**src/rtl/fetch_stage.sv**
```systemverilog
// fetch_stage: PC register, word-addressed instruction memory and IF/ID pipeline register
module fetch_stage #(
  parameter int          IMEM_DEPTH = 64,
  parameter logic [31:0] RESET_PC   = 32'h0000_0000,
  parameter logic [31:0] NOP        = 32'h0000_0000
) (
  input  logic                          clk,
  input  logic                          reset,
  input  logic                          stall,
  input  logic                          flush,
  input  logic                          redirect_valid,
  input  logic [31:0]                   redirect_pc,
  input  logic                          load_en,
  input  logic [$clog2(IMEM_DEPTH)-1:0] load_addr,
  input  logic [31:0]                   load_data,
  output logic [31:0]                   pc,
  output logic [31:0]                   if_id_instr,
  output logic [31:0]                   if_id_pc,
  output logic [31:0]                   if_id_pc_plus4,
  output logic                          if_id_valid,
  output logic [31:0]                   fetch_count
);
  localparam int AW = $clog2(IMEM_DEPTH);
  logic [31:0] mem [IMEM_DEPTH];
  logic [31:0] fetched;
  logic [31:0] pc_next;
  // Word index is in range only when every PC bit above the index field is zero
  always_comb begin
    fetched = ~|pc[31:AW+2] ? mem[pc[AW+1:2]] : NOP;
    pc_next = pc + 32'd4;
  end
  // Boot/test load port; the memory is never reset so loads during reset still land
  always_ff @(posedge clk) begin
    if (load_en) mem[load_addr] <= load_data;
  end
  // PC and IF/ID update with priority reset > redirect > stall > normal
  always_ff @(posedge clk) begin
    if (reset) begin
      pc             <= RESET_PC;
      if_id_instr    <= NOP;
      if_id_pc       <= 32'd0;
      if_id_pc_plus4 <= 32'd4;
      if_id_valid    <= 1'b0;
      fetch_count    <= 32'd0;
    end else if (redirect_valid) begin
      pc          <= {redirect_pc[31:2], 2'b00};
      if_id_instr <= NOP;
      if_id_valid <= 1'b0;
    end else if (stall) begin
      if (flush) begin
        if_id_instr <= NOP;
        if_id_valid <= 1'b0;
      end
    end else begin
      pc <= pc_next;
      if (flush) begin
        if_id_instr <= NOP;
        if_id_valid <= 1'b0;
      end else begin
        if_id_instr    <= fetched;
        if_id_pc       <= pc;
        if_id_pc_plus4 <= pc_next;
        if_id_valid    <= 1'b1;
        fetch_count    <= fetch_count + 32'd1;
      end
    end
  end
endmodule

```
**config.mk**
```make
export PLATFORM = asap7
export DESIGN_NAME = fetch_stage
export DESIGN_NICKNAME = d
export VERILOG_FILES = /design/src/rtl/fetch_stage.sv
export SDC_FILE = /design/constraint.sdc
export NUM_CORES = 2
export LEC_CHECK = 0
export ABC_AREA = 1
export BUFFER_PORTS_ARGS = -buffer_cell BUFx2_ASAP7_75t_R
export CORE_ASPECT_RATIO = 0.8
export CORE_MARGIN = 1
export CORE_UTILIZATION = 60
export CORNER = WC
export CTS_CLUSTER_SIZE = 12
export DETAILED_ROUTE_END_ITERATION = 16
export GPL_ROUTABILITY_DRIVEN = 0
export HOLD_SLACK_MARGIN = 2.0
export PLACE_DENSITY = 0.75
export RECOVER_POWER = 100
export SKIP_CTS_REPAIR_TIMING = 1
export SYNTH_ARGS = -nofsm -noshare
export SYNTH_HDL_FRONTEND = slang
export SYNTH_SLANG_ARGS = --single-unit
```
**constraint.sdc**
```tcl
# times in ps, capacitances in fF
create_clock -name clk -period 645 [get_ports clk]
set_clock_uncertainty 10 [all_clocks]
set_input_delay 32.25 -clock clk [delete_from_list [all_inputs] [get_ports clk]]
set_output_delay 32.25 -clock clk [all_outputs]
set_load 2 [all_outputs]
```
==> results.ini <==
[run_status]
status=finished with violations
violations=max-slew violations

[clock_tree]
clk_path_buf_depth=4
clock_latency_ps=179
cts_tree=done
clkTransAtPathRegs_ps=17
cts_made_buffers=210
root_buffer=BUFx16f
htree_levels=4
cts.sinks=2209

[critical_path]
end_kind=flop
worst_ep_required_time_ps=783
path_class=reg -> reg
r2r-start=pc[2]
path_max_fanout=8
start_kind=flop
crit_path_start=pc[2]
arrival_ps=772

[sta]
finalCritPeriodShare_pct=98.30
tightestPinTransition_ps=549.6
setup_slack_ps=10.99
rsz0062_at_grt=false
hold_violations=0
tns_ps=0
max_freq_ghz=1.577
hold_ws_ps=7.292
slew_headroom_pct=-71.75
drv_slew=2369
setup_violations=0
min_period_ps=634.0

[grt]
grt_pass1_wl_mm=61.07
grt-ovfl-total=0
grt_pass1_vias=99514
grt_usage_pct=17.09
grt_max_degree=70

[layout]
stdcell_count=13774
n_antenna_cell=0
fin_nets=13307
area_growth_pct=6.454
drive_above_1_share_pct=19.71

[route]
antenna_left=0
num_vias=116374
drtIter0Drc=2287
via_per_inst=8.449
firstDrtPassIters=5
wire_per_inst_um=3.101
drc=0
finalWirelength_mm=42.72

[floorplanning]
die_h_um=48.31
rows=171
io_pins=237
core-area_sq_um=2670
dieArea_sq_um=2893
floorplan.initialDensity_pct=60.23
die_w_um=59.89

[synth]
synth_warnings=1
synth-seq-area-share_pct=40.05
syn_area_sq_um=1608
netlist_instances=13133
avgSynthCellArea_sq_um=0.1225
dominantRegCellSynth=DFFHQNx1
synth_cell_types=39
synth-seq-cells=2209
synth-async-reset-ratio_pct=0

[flow_run]
maxCapViolCount=0

[power_and_ir_drop]
powerDensity_nw_per_um2=5570
vdd_ir_drop_max_v=0.003180
p_leak_nw=21630

[placement]
portBuffers=228
dp_hpwl_mm=26.14
placedCellCount=13272
dpl_worst_slack_ps=55.01

[worst_hold_path]
hp-class=in -> reg
hold_start=reset

cell type report:
cell class	instances	area [sq um]
Tap cell	515	15.02
Sequential cell	2209	644.3
Tie cell	6	0.2624
Multi-Input combinational cell	8341	811.4
Inverter	1485	66.02
Timing Repair Buffer	978	80.92
Fill cell	13399	958.1
Clock buffer	238	93.73
Clock inverter	2	0.4666
registers in the layout, indices dropped and copies added, names as in the netlist, named ones only:
name	cells
if_id_pc	30
fetch_count	32
mem	2048
if_id_instr	32
pc	30
if_id_valid	1
if_id_pc_plus4	30
routing by layer:
metal	wire length, um	GRT usage (%)
M2	14610	41.09
M3	20410	34.82
M4	6746	4.770
M5	931	2.625
M6	13	0
M7	3	0
path summary, 6_finish.rpt:
path / end / slack, ps / cells after the start
setup / recovery: pc[19] / 11 / 11
hold reg to reg: fetch_count[30] / 73 / 1
hold / removal: fetch_count[23] / 7 / 6
setup reg to reg: pc[19] / 11 / 11
report_power, final:
group / switching (mW) / internal, mW / total, mW
combinational: 0.878 / 0.744 / 1.63
sequential: 0.201 / 3.89 / 4.10
clock: 1.22 / 2.58 / 3.81
critical path, stage by stage (launching register included):
cell      delay (ps)
DFFHQNx1         103
NOR2x1            44
NAND2x1           35
NOR2x1            48
NAND2x1           55
NOR2x1            78
NAND2x1           61
INVx1             28
NAND2x1           34
AND3x1            46
OA21x2            34
BUFx2             26
cell usage in the layout (no fill, tap or decap), drive strengths merged, types with 4 or more instances in the layout:
| cell | netlist | routed |
|---|---|---|
| AND3 | 64 | 64 |
| AO21 | 1487 | 1487 |
| AOI21 | 1272 | 1272 |
| BUF | 1097 | 1216 |
| AO22 | 20 | 20 |
| NAND2 | 1928 | 1928 |
| OA22 | 4 | 4 |
| AOI211 | 26 | 26 |
| TIELO | 1 | 6 |
| NOR2 | 1441 | 1441 |
| NAND3 | 13 | 13 |
| OR3 | 35 | 35 |
| AND2 | 91 | 91 |
| OAI21 | 664 | 664 |
| OA21 | 1232 | 1232 |
| DFFHQN | 2209 | 2209 |
| OR4 | 7 | 7 |
| INV | 1485 | 1486 |
| AND4 | 20 | 20 |
| XOR2 | 16 | 16 |
| AOI22 | 10 | 10 |
kinds of logic after synthesis:
logic type	share of synthesized area (%)
flip-flops	40.05
buffers and inverters	9.452
AND/OR/NAND/NOR	19.78
AO/OA/AOI/OAI	30.56
XOR/XNOR	0.1595
other	0.002720
per-stage QoR:
| step | util (%) | cell area [sq um] | total power [mW] |
|---|---|---|---|
| after floorplan | - | 1609 | 5.585 |
| after global placement | 60.14 | 1606 | 5.741 |
| after detailed placement | 60.14 | 1606 | 5.765 |
| after CTS | 63.67 | 1700 | 9.487 |
| after global routing | 64.12 | 1712 | 9.730 |
| final | 64.12 | 1712 | 9.537 |
synthesized netlist by cell type (all sizes together), types with 13 or more instances:
cell type  count  area, sq um
NOR2        1441        126.4
XOR2          16        2.566
AND3          64        5.599
NAND3         13        2.216
OAI21        664        77.45
NAND2       1928        169.2
OR3           35        3.062
DFFHQN      2209        644.1
AO21        1487        130.1
BUF         1097        86.97
INV         1485        65.06
OA21        1232        125.7
AOI211        26        4.549
AO22          20        2.624
AND2          91        8.019
AND4          20        2.056
AOI21       1272        148.4
(Power assumes the default switching activity.)
